## src/rtl/calc_result_display.sv

```systemverilog
// calc_result_display: converts an 8-bit unsigned result to three BCD digits
// by double-dabble (8 cycles per conversion). It also scans the digits onto a
// multiplexed 7-segment display.
//
// Ports:
//   clk, rst_n   clock, asynchronous active-low reset
//   result_i     unsigned value to convert
//   load_i       one-cycle capture strobe; ignored while busy_o is high
//   busy_o       conversion in progress
//   valid_o      bcd_o holds a completed conversion
//   bcd_o        {hundreds, tens, ones} BCD digits
//   seg_o        active-high segments of the scanned digit (bit0=a .. bit6=g)
//   dig_en_o     one-hot digit enable: 001 ones, 010 tens, 100 hundreds
//
// Build option: define CALC_RESULT_DISPLAY_LZB_EN to blank leading zeros.
module calc_result_display #(
  parameter int unsigned SCAN_DIV = 1024
) (
  input  logic        clk,
  input  logic        rst_n,
  input  logic [7:0]  result_i,
  input  logic        load_i,
  output logic        busy_o,
  output logic        valid_o,
  output logic [11:0] bcd_o,
  output logic [6:0]  seg_o,
  output logic [2:0]  dig_en_o
);

  localparam int unsigned BIN_W  = 8;
  localparam int unsigned BCD_W  = 12;
  localparam int unsigned SEG_W  = 7;
  localparam int unsigned DIG_N  = 3;
  localparam int unsigned STEP_W = 3;
  localparam int unsigned SCAN_W = 16;

  localparam logic [STEP_W-1:0] LAST_STEP = STEP_W'(BIN_W - 1);
  localparam logic [SCAN_W-1:0] SCAN_LAST = SCAN_W'(SCAN_DIV - 1);

  typedef enum logic {IDLE, CONV} state_t;

  state_t              r_state, w_state_nxt;
  logic [BIN_W-1:0]    r_bin, w_bin_nxt;
  logic [BCD_W-1:0]    r_work, w_work_nxt, w_work_adj;
  logic [BCD_W-1:0]    r_bcd, w_bcd_nxt;
  logic [STEP_W-1:0]   r_step, w_step_nxt;
  logic                r_busy, w_busy_nxt;
  logic                r_valid, w_valid_nxt;
  logic [SCAN_W-1:0]   r_scan;
  logic [DIG_N-1:0]    r_dig;
  logic [3:0]          w_digit;
  logic [SEG_W-1:0]    w_seg_raw;
  logic                w_blank;

  // Double-dabble correction: add 3 to every working digit >= 5
  always_comb begin
    w_work_adj = r_work;
    for (int i = 0; i < int'(DIG_N); i++) begin
      if (r_work[4*i +: 4] >= 4'd5) begin
        w_work_adj[4*i +: 4] = r_work[4*i +: 4] + 4'd3;
      end
    end
  end

  // State register
  always_ff @(posedge clk or negedge rst_n) begin
    if (!rst_n) r_state <= IDLE;
    else        r_state <= w_state_nxt;
  end

  // Next-state and datapath next values
  always_comb begin
    w_state_nxt = r_state;
    w_bin_nxt   = r_bin;
    w_work_nxt  = r_work;
    w_bcd_nxt   = r_bcd;
    w_step_nxt  = r_step;
    w_busy_nxt  = r_busy;
    w_valid_nxt = r_valid;
    case (r_state)
      IDLE: begin
        if (load_i) begin
          w_bin_nxt   = result_i;
          w_work_nxt  = '0;
          w_step_nxt  = '0;
          w_busy_nxt  = 1'b1;
          w_valid_nxt = 1'b0;
          w_state_nxt = CONV;
        end
      end
      CONV: begin
        {w_work_nxt, w_bin_nxt} = {w_work_adj[BCD_W-2:0], r_bin, 1'b0};
        w_step_nxt = r_step + STEP_W'(1);
        if (r_step == LAST_STEP) begin
          // Final shift lands directly in the output register
          w_bcd_nxt   = {w_work_adj[BCD_W-2:0], r_bin[BIN_W-1]};
          w_busy_nxt  = 1'b0;
          w_valid_nxt = 1'b1;
          w_state_nxt = IDLE;
        end
      end
      default: w_state_nxt = IDLE;
    endcase
  end

  // Datapath registers
  always_ff @(posedge clk or negedge rst_n) begin
    if (!rst_n) begin
      r_bin   <= '0;
      r_work  <= '0;
      r_bcd   <= '0;
      r_step  <= '0;
      r_busy  <= 1'b0;
      r_valid <= 1'b0;
    end else begin
      r_bin   <= w_bin_nxt;
      r_work  <= w_work_nxt;
      r_bcd   <= w_bcd_nxt;
      r_step  <= w_step_nxt;
      r_busy  <= w_busy_nxt;
      r_valid <= w_valid_nxt;
    end
  end

  // Free-running digit scan, rotates the enable on each counter wrap
  always_ff @(posedge clk or negedge rst_n) begin
    if (!rst_n) begin
      r_scan <= '0;
      r_dig  <= 3'b001;
    end else if (r_scan == SCAN_LAST) begin
      r_scan <= '0;
      r_dig  <= {r_dig[1:0], r_dig[2]};
    end else begin
      r_scan <= r_scan + SCAN_W'(1);
    end
  end

  // Select the scanned digit and decide on leading-zero blanking
  always_comb begin
    w_digit = r_bcd[3:0];
    w_blank = 1'b0;
    case (r_dig)
      3'b010: begin
        w_digit = r_bcd[7:4];
`ifdef CALC_RESULT_DISPLAY_LZB_EN
        w_blank = (r_bcd[11:8] == 4'd0) && (r_bcd[7:4] == 4'd0);
`endif
      end
      3'b100: begin
        w_digit = r_bcd[11:8];
`ifdef CALC_RESULT_DISPLAY_LZB_EN
        w_blank = (r_bcd[11:8] == 4'd0);
`endif
      end
      default: w_digit = r_bcd[3:0];
    endcase
  end

  // 7-segment decode; codes 10..15 never occur and show nothing
  always_comb begin
    w_seg_raw = '0;
    case (w_digit)
      4'd0:    w_seg_raw = 7'h3F;
      4'd1:    w_seg_raw = 7'h06;
      4'd2:    w_seg_raw = 7'h5B;
      4'd3:    w_seg_raw = 7'h4F;
      4'd4:    w_seg_raw = 7'h66;
      4'd5:    w_seg_raw = 7'h6D;
      4'd6:    w_seg_raw = 7'h7D;
      4'd7:    w_seg_raw = 7'h07;
      4'd8:    w_seg_raw = 7'h7F;
      4'd9:    w_seg_raw = 7'h6F;
      default: w_seg_raw = 7'h00;
    endcase
  end

  always_comb begin
    seg_o = '0;
    if (r_valid && !w_blank) seg_o = w_seg_raw;
  end

  assign busy_o   = r_busy;
  assign valid_o  = r_valid;
  assign bcd_o    = r_bcd;
  assign dig_en_o = r_dig;

endmodule

```

## config.mk

```make
export PLATFORM = ihp-sg13g2
export DESIGN_NAME = calc_result_display
export DESIGN_NICKNAME = d
export VERILOG_FILES = /design/src/rtl/calc_result_display.sv
export SDC_FILE = /design/constraint.sdc
export NUM_CORES = 1
export LEC_CHECK = 0
export BUFFER_PORTS_ARGS = -buffer_cell sg13g2_buf_2
export CORE_MARGIN = 35
export CORE_UTILIZATION = 52
export CTS_CLUSTER_SIZE = 4
export DETAILED_ROUTE_END_ITERATION = 12
export GPL_TIMING_DRIVEN = 0
export MAX_ROUTING_LAYER = Metal4
export PLACE_DENSITY = 0.77
export SYNTH_ARGS = -nofsm -noshare
export SYNTH_HDL_FRONTEND = slang
export SYNTH_SLANG_ARGS = --single-unit
```

## constraint.sdc

```tcl
create_clock -name clk -period 1.1 [get_ports clk]
set_clock_uncertainty 0.05 [all_clocks]
set_input_delay 0.055 -clock clk [delete_from_list [all_inputs] [get_ports clk]]
set_output_delay 0.055 -clock clk [all_outputs]
set_load 0.05 [all_outputs]
```

# --- After elaboration in Yosys (flattened, before gate mapping) ---
# Memories as Yosys holds them, arrays and structs flattened.
# Cells that the tools add are included.
op_classes:
  magnitude_cmp: 3
  bitwise: 1
  eq_ne: 6
  add_sub_neg: 5
  n_mux: 21
  reduce_logical: 2
ops:
  columns: ["operator", "n"]
  rows:
  - ["12-bit case mux with 2 select lines", 1]
  - ["16-bit by 1-bit adder with 16-bit output, second input constant", 1]
  - ["16-bit by 10-bit equality test with 1-bit output, second input constant", 1]
  - ["16-bit 2-to-1 mux", 1]
  - ["8-bit case mux with 2 select lines", 1]
  - ["4-bit by 3-bit greater-or-equal comparator with 1-bit output, second input constant", 3]
  - ["12-bit 2-to-1 mux", 1]
  - ["4-bit by 2-bit adder with 4-bit output, second input constant", 2]
  - ["4-bit 2-to-1 mux", 2]
  - ["8-bit 2-to-1 mux", 1]
  - ["4-bit case mux with 2 select lines", 1]
  - ["7-bit 2-to-1 mux", 1]
  - ["3-bit equality test, second input constant", 2]
  - ["1-bit 2-to-1 mux", 6]
  - ["3-bit 2-to-1 mux", 2]
  - ["1-bit case mux with 2 select lines", 3]
  - ["3-bit case mux with 2 select lines", 1]
  - ["2-bit AND reduction", 2]
  - ["3-bit by 1-bit adder with 3-bit output, second input constant", 1]
  - ["3-bit by 2-bit adder with 3-bit output, second input constant", 1]
  - ["3-bit by 2-bit equality test with 1-bit output, second input constant", 1]
  - ["2-bit by 1-bit inequality test with 1-bit output, second input constant", 1]
  - ["2-bit inequality test, second input constant", 1]
  - ["1-bit inverter", 1]
totals:
  out_inout_bits: 24
  romBits: 112
  input_bits: 11
  register_bits: 57
  mem_count: 1
mem_list:
  columns: ["name", "depth", "word_bits", "rd", "rd_clocked_by_memory_dff", "wr", "line_no", "source"]
  rows:
  - ["(no name shown)", 16, 7, 1, 0, 0, "162", "case (w_digit)"]

# --- Longest topological paths before layout ---
# Gate-level depths: netlist (run 1).
# An unclocked memory read counts as a cell.
depth:
  word_depth: 4
  depth_mapped: 7

# --- Least setup slack after synthesis (run 1) ---
# No wires, ideal clock.
synth_path:
  kind: "reg-to-output"
  from: "register r_dig[2], in the netlist dig_en_o[2]"
  to: "output seg_o[3]"
  n_path_buf: 2
  path_slack_ns: -0.686
  stages_incl_launch_ff: 8
  t_arrival_ns: 1.681
  path_cell_list: "dfrbpq_1 > buf_2 > nand3b_1 > a21o_1 > and2_1 > buf_2 > and4_1 > nor4_1"
synth_via:
  elab_chain_len: 4
synth_rtl:
  columns: ["element", "line_no", "source"]
  rows:
  - ["start, declared", "50", "logic [DIG_N-1:0] r_dig;"]
  - ["start signal, assigned", "132", "r_dig <= {r_dig[1:0], r_dig[2]};"]
  - ["3-bit equality test / 3-bit by 2-bit equality test with 1-bit output (equally long branches)", "142", "case (r_dig)"]
  - ["4-bit case mux with 2 select lines (*)", "142", null]
  - ["memory 16 x 7 bit (*)", null, null]
  - ["7-bit 2-to-1 mux (*)", "179", "if (r_valid && !w_blank) seg_o = w_seg_raw;"]
  - ["end, declared", "26", "output logic [6:0] seg_o,"]
# Every way passes the cells marked *; elsewhere a longest branch is shown, timed or not.

# --- Worst setup path in the final report (run 1) ---
layout_path:
  from: "register r_dig[1], in the netlist dig_en_o[1]"
  to: "output seg_o[5]"
# The elaborated chain is that of the path after synthesis.

==> results of run 1 <==
-- layout make-up --
cell class / count / area [um^2]
repair buffers: 106 / 1098
inverters: 13 / 72.58
plain buffers: 12 / 130.6
flip-flops and latches: 57 / 2814
clock buffers: 25 / 450.0
fillers: 413 / 2497
clock inverters: 7 / 38.10
multi-input cells: 224 / 2335
-- cell usage after synthesis --
| master | instances |
|---|---|
| nand3_1 | 12 |
| xor2_1 | 3 |
| inv_1 | 13 |
| and4_1 | 1 |
| dfrbpq_1 | 57 |
| nor2_2 | 1 |
| and2_1 | 14 |
| and3_2 | 1 |
| nor4_1 | 3 |
| nor2_1 | 9 |
| a22oi_1 | 8 |
| a21oi_1 | 14 |
| nand2_1 | 49 |
| o21ai_1 | 43 |
| mux2_2 | 1 |
| a21o_1 | 5 |
| buf_1 | 10 |
| nand3b_1 | 8 |
| mux2_1 | 14 |
| xnor2_1 | 16 |
| buf_2 | 3 |
| and3_1 | 2 |
| nor2b_1 | 2 |
| nand2b_1 | 8 |
| nor3_1 | 3 |
| nand4_1 | 5 |
| a221oi_1 | 2 |
-- what timing repair did --
item | CTS | global route
setup buffers | 21 | 25
setup endpoints to repair | 32 | 31
hold buffers | 8 | 0
resized for setup | 36 | 15
pin swaps | 14 | 17
endpoints found under the hold margin | 8 | 0
-- registers in the layout, indices dropped and copies added, names as in the netlist --
| register | flops |
|---|---|
| bcd_o | 12 |
| busy_o | 1 |
| r_state | 1 |
| r_bin | 8 |
| r_work | 12 |
| r_step | 3 |
| valid_o | 1 |
| dig_en_o | 3 |
| r_scan | 16 |
-- through the flow --
stage | TNS (ps) | instances | hold WS [ps] | utilization (%)
after floorplan | -1529 | 307 | 102.0 | -
after global placement | -1788 | 340 | 182.5 | 59.56
after detailed placement | -4782 | 361 | 188.6 | 61.17
after CTS | -3407 | 421 | 15.30 | 71.31
after global routing | -4856 | 444 | 27.26 | 73.54
final | -3833 | 444 | 37.36 | 73.54
-- metal layers --
metal / vias up / track usage, %
Metal5: - / -
Metal4: 0 / 0.2296
Metal3: 76 / 8.021
Metal2: 1197 / 12.03
Metal1: 1368 / -
-- how the worst max path moves through the flow --
| stage | to | slack [ps] | depth (start not counted) |
|---|---|---|---|
| 2_1_floorplan | seg_o[5] | -410 | 7 |
| 3_3_place_gp | seg_o[5] | -240 | 6 |
| 3_5_place_dp | seg_o[5] | -470 | 10 |
| 4_1_cts | seg_o[5] | -580 | 9 |
| 5_1_grt | seg_o[5] | -670 | 9 |
| 6_report | seg_o[5] | -560 | 9 |
-- critical path, cell delays in order (launching register included) --
cell and delay (ps):
dfrbpq_2 200, buf_8 80, buf_16 70, nand3b_1 90, a21o_1 160, and2_2 110
buf_8 80, a21o_1 100, a221oi_1 160, buf_4 170
-- cells by family (layout without fill, tap and decap cells) --
family,Yosys count,after routing,synth area share (%)
and+or+nand+nor,118,118,19.61
xor gates and xnor gates,19,19,5.267
muxes,15,15,5.232
AOI/OAI and AO/OA,72,72,13.30
buffers and inverters,26,163,3.257
DFF,57,57,53.33
-- report_power, final --
part / switching, W / internal [W]
Sequential: 0.000382 / 0.00361
Clock: 0.000649 / 0.00119
Combinational: 0.00183 / 0.00131
==> out/results.txt, run 1 <==
Outcome -> complete, but fails checks
Failing checks -> fanout limit, setup timing
Area leader, netlist -> dfrbpq_1
First-pass GRT wire length -> 16450 um
Fin worst setup slack -> -561.3 ps
Period utilization -> 151.0%
Sequential fraction of the synthesis area -> 53.33%
Total power -> 0.008980 W
Fin. Hold Viols -> 0
Detail Route Antenna Nets -> 0
Hold WC Path Type -> primary input to flip-flop
RD Place Congestion -> 0.6409
WL Metal2 -> 5582 um
Final setup vio count -> 11
FF-to-FF setup slack -> -50 ps
Skew-Pair Late Insertion Delay -> 330 ps
R2r worst-path depth -> 7
Pre-CTS setup slack -> -472.2 ps
Synth warn -> 1
PwrDens -> 1294 mW/mm^2
CTS root buf -> buf_4
Share of post-route cells with drive strength above 1 -> 22.30%
Area growth syn-to-layout -> 32.50%
Fin nets -> 442
Most common cell after layout, fill and taps aside -> buf_1
Syn avg cell area -> 17.06 um^2
Most frequent cells in the layout -> buf_1 (64), nand2_1 (46), dfrbpq_1 (45)
Vias in the first global route -> 2528
Metal3 wire len -> 4915 um
Top layer reached by signal wires -> Metal4
Initial antenna violation count -> 0
Mapped Area -> 0.005236 mm^2
Vias -> 2641
DP HPWL -> 7418 um
Reg-to-reg critical path endpoint -> dig_en_o[0]$_DFFE_PN1P_
Max-slew violations -> 0
Startpoint Class -> flip-flop
Tap Count -> 0
MaxCap Viol Count -> 0
Cells after Synth -> 307
Critical path startpoint -> dig_en_o[1]$_DFFE_PN0P_
Die width -> 170.4 um
Worst-case clock buffer depth -> 2
DRC -> 0
Largest driver fanout on the critical path -> 8
Min cycle time layout -> 1661 ps
CTS tree -> done
Initial Utilization -> 55.50%
Routed wl Metal4 -> 346 um
Min-delay src -> load_i
GRT overflow -> 0
Largest net degree at the start of global routing -> 17
Ant diodes -> 0
Clock Sinks -> 57
Clock-pin slew on the worst setup and hold paths -> 30 ps
Drt wl/cell -> 24.43 um
First drt pass iteration count -> 4
P_leak -> 210.9 nW
Worst Hold End -> r_bin[2]$_DFFE_PN0P_
Post-synth top area share -> 53.33%
# IOs -> 35
Post-layout instance area -> 0.006938 mm^2
# port buffers -> 33
Rows -> 25
1st-iter DRT viols -> 174
Critical Path End Type -> primary output
RSZ-0062 raised after global routing -> true
Area after DPL -> 0.005772 mm^2
Via density -> 5.948
Hold depth -> 4
Post-Syn Nets -> 318
TritonCTS Buffers -> 17
Pins over their fanout limit -> 1
Synthesis-stage register bit count -> 57
Max-slew headroom -> 89.24%
Peak supply drop -> 0.02117 V
Largest cells by area after synthesis -> dfrbpq_1 (53%), o21ai_1 (7.5%), nand2_1 (6.8%), mux2_1 (4.9%), xnor2_1 (4.4%)
Core footprint -> 0.009435 mm^2
Reg2Reg Launch Point -> r_scan[3]$_DFF_PN0_
Least-Margin Pin Slew -> 269.9 ps
Critical path type -> flip-flop to primary output
Die area -> 0.02902 mm^2
FMAX -> 601.9 MHz
Synth cell types -> 27
Die Y -> 170.4 um
Crit path required time -> 1000 ps
Final WL -> 10850 um
Total track usage -> 6.865%
H-tree depth -> 4
Worst EP arrival -> 1560 ps
No activity file was read; power rests on OpenSTA's default activity.
==> run 2: changes to the inputs <==
--- a/config.mk
+++ b/config.mk
@@ -5,9 +5,10 @@
 export SDC_FILE = /design/constraint.sdc
 export NUM_CORES = 1
 export LEC_CHECK = 0
+export ABC_AREA = 1
 export BUFFER_PORTS_ARGS = -buffer_cell sg13g2_buf_2
 export CORE_MARGIN = 35
-export CORE_UTILIZATION = 52
+export CORE_UTILIZATION = 51
 export CTS_CLUSTER_SIZE = 4
 export DETAILED_ROUTE_END_ITERATION = 12
 export GPL_TIMING_DRIVEN = 0
==> out/results.txt, run 2 <==
Outcome -> complete, but fails checks
Tap Count -> 0 (unchanged)
Post-synth top area share -> 58.41% (+5.1 points)
Synth cell types -> 21 (-22%)
Rows -> 24 (-4.0%)
Initial Utilization -> 54.62% (-0.88 points)
Period utilization -> 149.3% (-1.7 points)
First-pass GRT wire length -> 14930 um (-9.2%)
Largest net degree at the start of global routing -> 17 (unchanged)
Largest stage delay on the critical path -> 200 ps (about the same)
Total track usage -> 6.400% (-0.47 points)
Core footprint -> 0.008753 mm^2 (-7.2%)
Die width -> 166.8 um (-2.1%)
Ant diodes -> 0 (unchanged)
Critical path type -> flip-flop to primary output
Fill cell total of the finished layout -> 368 (-11%)
Mapped Area -> 0.004781 mm^2 (-8.7%)
CTS root buf -> buf_4
CTS tree -> done
Via density -> 5.691 (-4.3%)
Die Y -> 166.8 um (-2.1%)
Area after DPL -> 0.005276 mm^2 (-8.6%)
Detail Route Antenna Nets -> 0 (unchanged)
1st-iter DRT viols -> 93 (-47%)
Fin. Hold Viols -> 0 (unchanged)
Final WL -> 9814 um (-9.5%)
Max-slew headroom -> 90.03% (+0.80 points)
TritonCTS Buffers -> 17 (unchanged)
Fin nets -> 416 (-5.9%)
Worst-case clock buffer depth -> 2 (unchanged)
Skew-Pair Late Insertion Delay -> 330 ps (about the same)
Cells after Synth -> 292 (-4.9%)
Final setup vio count -> 17 (+6)
Worst EP arrival -> 1540 ps (-20 ps)
Cell Chain, Critical Path -> inv_4 -> and3_2 -> buf_1 -> a22oi_1 -> nor2b_2 -> inv_1 -> o21ai_1 -> nor3_2 -> nor2_2 -> buf_8
Sequential fraction of the synthesis area -> 58.41% (+5.1 points)
MaxCap Viol Count -> 0 (unchanged)
Vias -> 2379 (-9.9%)
Top_reg_cell synth -> dfrbpq_1
Largest cells by area after synthesis -> dfrbpq_1 (58%), nand2_1 (8.8%), o21ai_1 (6.3%), inv_1 (4.6%), nor2_1 (4.6%)
Most frequent cells in the layout -> buf_1 (52), dfrbpq_1 (50), nand2_1 (49)
Multi-input gate area -> 0.001876 mm^2 (-20%)
DP HPWL -> 6682 um (-9.9%)
Post-Syn Nets -> 303 (-4.7%)
FMAX -> 608.9 MHz (+1.2%)
Largest driver fanout on the critical path -> 5 (-3)
Vias in the first global route -> 2357 (-6.8%)
Least-Margin Pin Slew -> 249.9 ps (-19.96 ps)
Largest reg by FF count -> r_scan
Max-slew violations -> 0 (unchanged)
Drt wl/cell -> 23.48 um (-3.9%)
GRT overflow -> 0 (unchanged)
RD Place Congestion -> 0.6518 (+1.7%)
Share of post-route cells with drive strength above 1 -> 27.75% (+5.5 points)
Hold WC Path Type -> primary input to async pin
Clock Sinks -> 57 (unchanged)
Crit path max-delay cell type -> dfrbpq_2
Critical Path End Type -> primary output
Synthesis-stage register bit count -> 57 (unchanged)
Post-layout instance area -> 0.006488 mm^2 (-6.5%)
H-tree depth -> 4 (unchanged)
Register area -> 0.002805 mm^2 (-0.32%)
P_leak -> 194.4 nW (-7.8%)
Synth warn -> 1 (unchanged)
Top cells by count, synth -> nand2_1 (58), dfrbpq_1 (57), inv_1 (40)
Crit path required time -> 1000 ps (about the same)
Min cycle time layout -> 1642 ps (-18.96 ps)
FF-to-FF setup slack -> -200 ps (-150 ps)
PwrDens -> 1365 mW/mm^2 (+5.5%)
Count leader, synth -> nand2_1
Final TNS setup -> -4862 ps (-1029 ps)
Area leader, netlist -> dfrbpq_1
Area growth syn-to-layout -> 35.71%
Pins over their fanout limit -> 1 (unchanged)
# port buffers -> 34 (+3.0%)
Clock-pin slew on the worst setup and hold paths -> 30 ps (about the same)
Most common cell after layout, fill and taps aside -> buf_1
Syn avg cell area -> 16.37 um^2 (-4.0%)
Peak supply drop -> 0.009779 V (-54%)
Fin worst setup slack -> -542.3 ps (+18.96 ps)
First drt pass iteration count -> 4 (unchanged)
Max reg flops -> 16 (unchanged)
Failing checks -> fanout limit, setup timing
Startpoint Class -> flip-flop
Die area -> 0.02783 mm^2 (-4.1%)
RSZ-0062 raised after global routing -> true
Final core occ -> 74.13% (+0.59 points)
DRC -> 0 (unchanged)
Initial antenna violation count -> 0 (unchanged)
# IOs -> 35 (unchanged)
[run 2: cell types whose count changed after synthesis, sizes merged, moves of 4 or more]
| cell | delta |
|---|---|
| o21ai | -10 |
| buf | -9 |
| mux2 | -11 |
| inv | +27 |
| nand2 | +10 |
| nor2 | +20 |
| and2 | -13 |
| xnor2 | -6 |
| nand2b | -8 |
| nor3 | +4 |
| a21o | -4 |
| nand3b | -8 |
[run 2: timing repair]
item / in CTS / in global routing
setup endpoints to repair: 53 / 34
endpoints found under the hold margin: 11 / 0
resized for setup: 45 / 21
setup buffers: 26 / 20
pin swaps: 18 / 23
hold buffers: 9 / 0
[run 2: worst paths after layout]
kind | cells after the start | from | end
setup / recovery | 10 | dig_en_o[1]$_DFFE_PN0P_ | seg_o[3]
max in group asynchronous | 4 | rst_n | dig_en_o[0]$_DFFE_PN1P_
hold / removal | 2 | rst_n | r_work[11]$_DFFE_PN0P_
setup reg to reg | 9 | r_scan[1]$_DFF_PN0_ | r_scan[15]$_DFF_PN0_
min in group clk | 1 | r_scan[6]$_DFF_PN0_ | r_scan[6]$_DFF_PN0_
hold reg to reg | 1 | r_scan[6]$_DFF_PN0_ | r_scan[6]$_DFF_PN0_
[run 2: where the power goes]
| part | total, W | switching, W | internal [W] |
|---|---|---|---|
| Clock | 0.00185 | 0.000656 | 0.00119 |
| Combinational | 0.00306 | 0.00185 | 0.00121 |
| Sequential | 0.00394 | 0.000280 | 0.00366 |
| Total | 0.00886 | 0.00279 | 0.00607 |
[run 2: cell families (layout without fill, tap and decap cells)]
logic type,count (synthesis),count (layout),synth area share (%)
XOR/XNOR,14,14,4.251
AND/OR/NAND/NOR,118,118,19.85
AO/OA/AOI/OAI,55,55,10.81
buffers and inverters,44,170,5.161
multiplexers,4,4,1.518
flip-flops,57,57,58.41
[run 2: critical path, delay by kind of cell (launching register included)]
kind	cells	cell delay, ps
flip-flops	1	200
AND/OR/NAND/NOR	4	440
buffers and inverters	4	280
AO/OA/AOI/OAI	2	290
[run 2: per-layer routing]
| metal | up-vias | track usage (%) | share of wire (%) | wire length, um |
|---|---|---|---|---|
| Metal1 | 1232 | - | - | - |
| Metal2 | 1104 | 11.05 | 51 | 4988 |
| Metal3 | 43 | 7.785 | 47 | 4598 |
| Metal4 | 0 | 0 | 2.3 | 227 |
| Metal5 | - | - | 0 | 0 |
[run 2: layout make-up]
cell class / instances / area share (%)
Buffer: 3 / 0.5872
Multi-Input combinational cell: 191 / 28.92
Sequential cell: 57 / 43.23
Clock buffer: 25 / 6.935
Timing Repair Buffer: 95 / 15.88
Clock inverter: 7 / 0.5872
Inverter: 40 / 3.859
[run 2: per-stage QoR]
| step | setup WS, ps | total power (W) | hold slack [ps] | std cells |
|---|---|---|---|---|
| after detailed placement | -497.2 | 0.006455 | 198.7 | 341 |
| after global routing | -643.9 | 0.009245 | 10.99 | 418 |
| after floorplan | -344.5 | 0.005678 | 102.0 | 292 |
| final | -542.3 | 0.008855 | 6.185 | 418 |
| after global placement | -433.9 | 0.006346 | 182.0 | 326 |
| after CTS | -456.1 | 0.008767 | 8.684 | 404 |
==> run 3: changes to the inputs <==
--- a/config.mk
+++ b/config.mk
@@ -8,12 +8,11 @@
 export ABC_AREA = 1
 export BUFFER_PORTS_ARGS = -buffer_cell sg13g2_buf_2
 export CORE_MARGIN = 35
-export CORE_UTILIZATION = 51
+export CORE_UTILIZATION = 30
 export CTS_CLUSTER_SIZE = 4
 export DETAILED_ROUTE_END_ITERATION = 12
 export GPL_TIMING_DRIVEN = 0
 export MAX_ROUTING_LAYER = Metal4
-export PLACE_DENSITY = 0.77
 export SYNTH_ARGS = -nofsm -noshare
 export SYNTH_HDL_FRONTEND = slang
 export SYNTH_SLANG_ARGS = --single-unit
==> out/results.txt, run 3 (synthesized netlist as in run 2, its figures left out) <==
Outcome -> complete, but fails checks
Failing checks -> fanout limit, setup timing
Most frequent cells in the layout -> buf_1 (73), dfrbpq_1 (50), nand2_1 (49)
Detail Route Antenna Nets -> 0 (unchanged)
Worst-case clock buffer depth -> 2 (unchanged)
Switching power -> 0.002824 W (+1.2%)
Placed instance count -> 340 (-0.29%)
Power share of the sequential group -> 44.2% (-0.3 points)
Total power -> 0.008923 W (+0.76%)
Share of post-route cells with drive strength above 1 -> 26.91% (-0.85 points)
Least-Margin Pin Slew -> 238.0 ps (-11.92 ps)
Period utilization -> 141.3% (-8.0 points)
TritonCTS Buffers -> 17 (unchanged)
Vias -> 2422 (+1.8%)
Critical path type -> flip-flop to primary output
First-pass GRT wire length -> 15930 um (+6.7%)
Final core occ -> 44.11% (-30 points)
Peak supply drop -> 0.01697 V (+74%)
Min cycle time layout -> 1554 ps (-88.16 ps)
Max-slew headroom -> 90.51% (+0.48 points)
Tap Count -> 0 (unchanged)
Critical Path End Type -> primary output
FMAX -> 643.4 MHz (+5.7%)
Area after DPL -> 0.005269 mm^2 (-0.14%)
PwrDens -> 1330 mW/mm^2 (-2.6%)
Via density -> 5.430 (-4.6%)
Initial Utilization -> 31.43% (-23 points)
Area growth syn-to-layout -> 40.34%
Core footprint -> 0.01521 mm^2 (+74%)
Fin nets -> 444 (+6.7%)
Largest net degree at the start of global routing -> 17 (unchanged)
Die width -> 196.2 um (+18%)
Hold WC Path Type -> primary input to async pin
Most common cell after layout, fill and taps aside -> buf_1
Clock Sinks -> 57 (unchanged)
GRT overflow -> 0 (unchanged)
Crit path required time -> 1000 ps (about the same)
Worst EP arrival -> 1450 ps (-90 ps)
CTS tree -> done
DRC -> 0 (unchanged)
1st-iter DRT viols -> 107 (+15%)
First drt pass iteration count -> 4 (unchanged)
P_leak -> 582.3 nW (+200%)
RSZ-0062 raised after global routing -> true
Drt wl/cell -> 23.26 um (-0.92%)
MaxCap Viol Count -> 0 (unchanged)
Internal power -> 0.006098 W (+0.54%)
Fin. Hold Viols -> 0 (unchanged)
Max-slew violations -> 0 (unchanged)
RD Place Congestion -> 0.6355 (-2.5%)
Fin worst setup slack -> -454.2 ps (+88.16 ps)
Net Sw Frac -> 31.65% (+0.14 points)
Skew-Pair Late Insertion Delay -> 330 ps (about the same)
Initial antenna violation count -> 0 (unchanged)
Rows -> 32 (+33%)
Vias in the first global route -> 2436 (+3.4%)
Largest driver fanout on the critical path -> 3 (-2)
# port buffers -> 34 (unchanged)
Post-layout instance area -> 0.006710 mm^2 (+3.4%)
Die Y -> 196.2 um (+18%)
DP HPWL -> 7107 um (+6.4%)
Finished Layout Cells -> 446 (+6.7%)
H-tree depth -> 4 (unchanged)
Clock Power Share -> 20.8% (about the same)
Total track usage -> 5.008% (-1.4 points)
Final setup vio count -> 22 (+5)
Die area -> 0.03851 mm^2 (+38%)
Final WL -> 10380 um (+5.7%)
Max reg flops -> 16 (unchanged)
CTS root buf -> buf_4
Startpoint Class -> flip-flop
Comb power frac -> 35.0% (+0.4 points)
# IOs -> 35 (unchanged)
Largest reg by FF count -> r_scan
Ant diodes -> 0 (unchanged)
Final TNS setup -> -5834 ps (-971.9 ps)
Pins over their fanout limit -> 1 (unchanged)
Clock-pin slew on the worst setup and hold paths -> 30 ps (about the same)
## run 3: cell type report
class                           instances  area (um^2)
Fill cell                             901         8502
Sequential cell                        57         2805
Multi-Input combinational cell        191         1862
Timing Repair Buffer                  123         1256
Clock buffer                           25        450.0
Inverter                               40        259.5
Buffer                                  3        39.92
Clock inverter                          7        38.10
## run 3: worst paths after layout
check	startpoint	to	cells after the start	slack, ps
setup / recovery	dig_en_o[1]$_DFFE_PN0P_	seg_o[3]	10	-450
hold / removal	rst_n	bcd_o[9]$_DFFE_PN0P_	2	60
setup reg to reg	r_scan[2]$_DFF_PN0_	r_scan[15]$_DFF_PN0_	10	-280
hold reg to reg	r_scan[12]$_DFF_PN0_	r_scan[12]$_DFF_PN0_	1	230
max in group asynchronous	rst_n	r_bin[5]$_DFFE_PN0P_	3	620
min in group clk	r_scan[12]$_DFF_PN0_	r_scan[12]$_DFF_PN0_	1	230
## run 3: worst max-delay path, stage by stage, from the launching register on
cell and delay, ps:
dfrbpq_2 200, inv_4 30, nor3_2 130, buf_2 120, a22oi_1 70, nor2b_2 100
o21ai_1 140, nor2_2 70, nor3_2 110, nor2_2 60, buf_8 90
## run 3: layer usage
metal | routed length, um | track usage [%] | vias to the layer above
Metal1 | - | - | 1291
Metal2 | 5319 | 8.519 | 1081
Metal3 | 4805 | 6.171 | 50
Metal4 | 250 | 0.03341 | 0
Metal5 | 0 | - | -
## run 3: what timing repair did
item                       in CTS  in global routing
setup endpoints to repair      56                 35
hold endpoints to repair       10                  0
setup buffers                  38                 36
gates resized for setup        47                 19
pin swaps                      16                 22
hold buffers                    9                  0
## run 3: power groups by stage
stage          clock [W]  sequential [W]  combinational (W)
2_1_floorplan          0         0.00426            0.00142
3_3_place_gp           0         0.00395            0.00244
3_5_place_dp           0         0.00397            0.00253
4_1_cts          0.00188         0.00395            0.00304
5_1_grt          0.00197         0.00401            0.00342
6_report         0.00185         0.00395            0.00312
## run 3: per-stage QoR
stage               setup WS, ps  hold slack (ps)
floorplan                 -344.5            102.0
global placement          -437.7            186.0
detailed placement        -557.3            193.0
CTS                       -457.2            51.29
global route              -567.2            57.68
finish                    -454.2            58.42
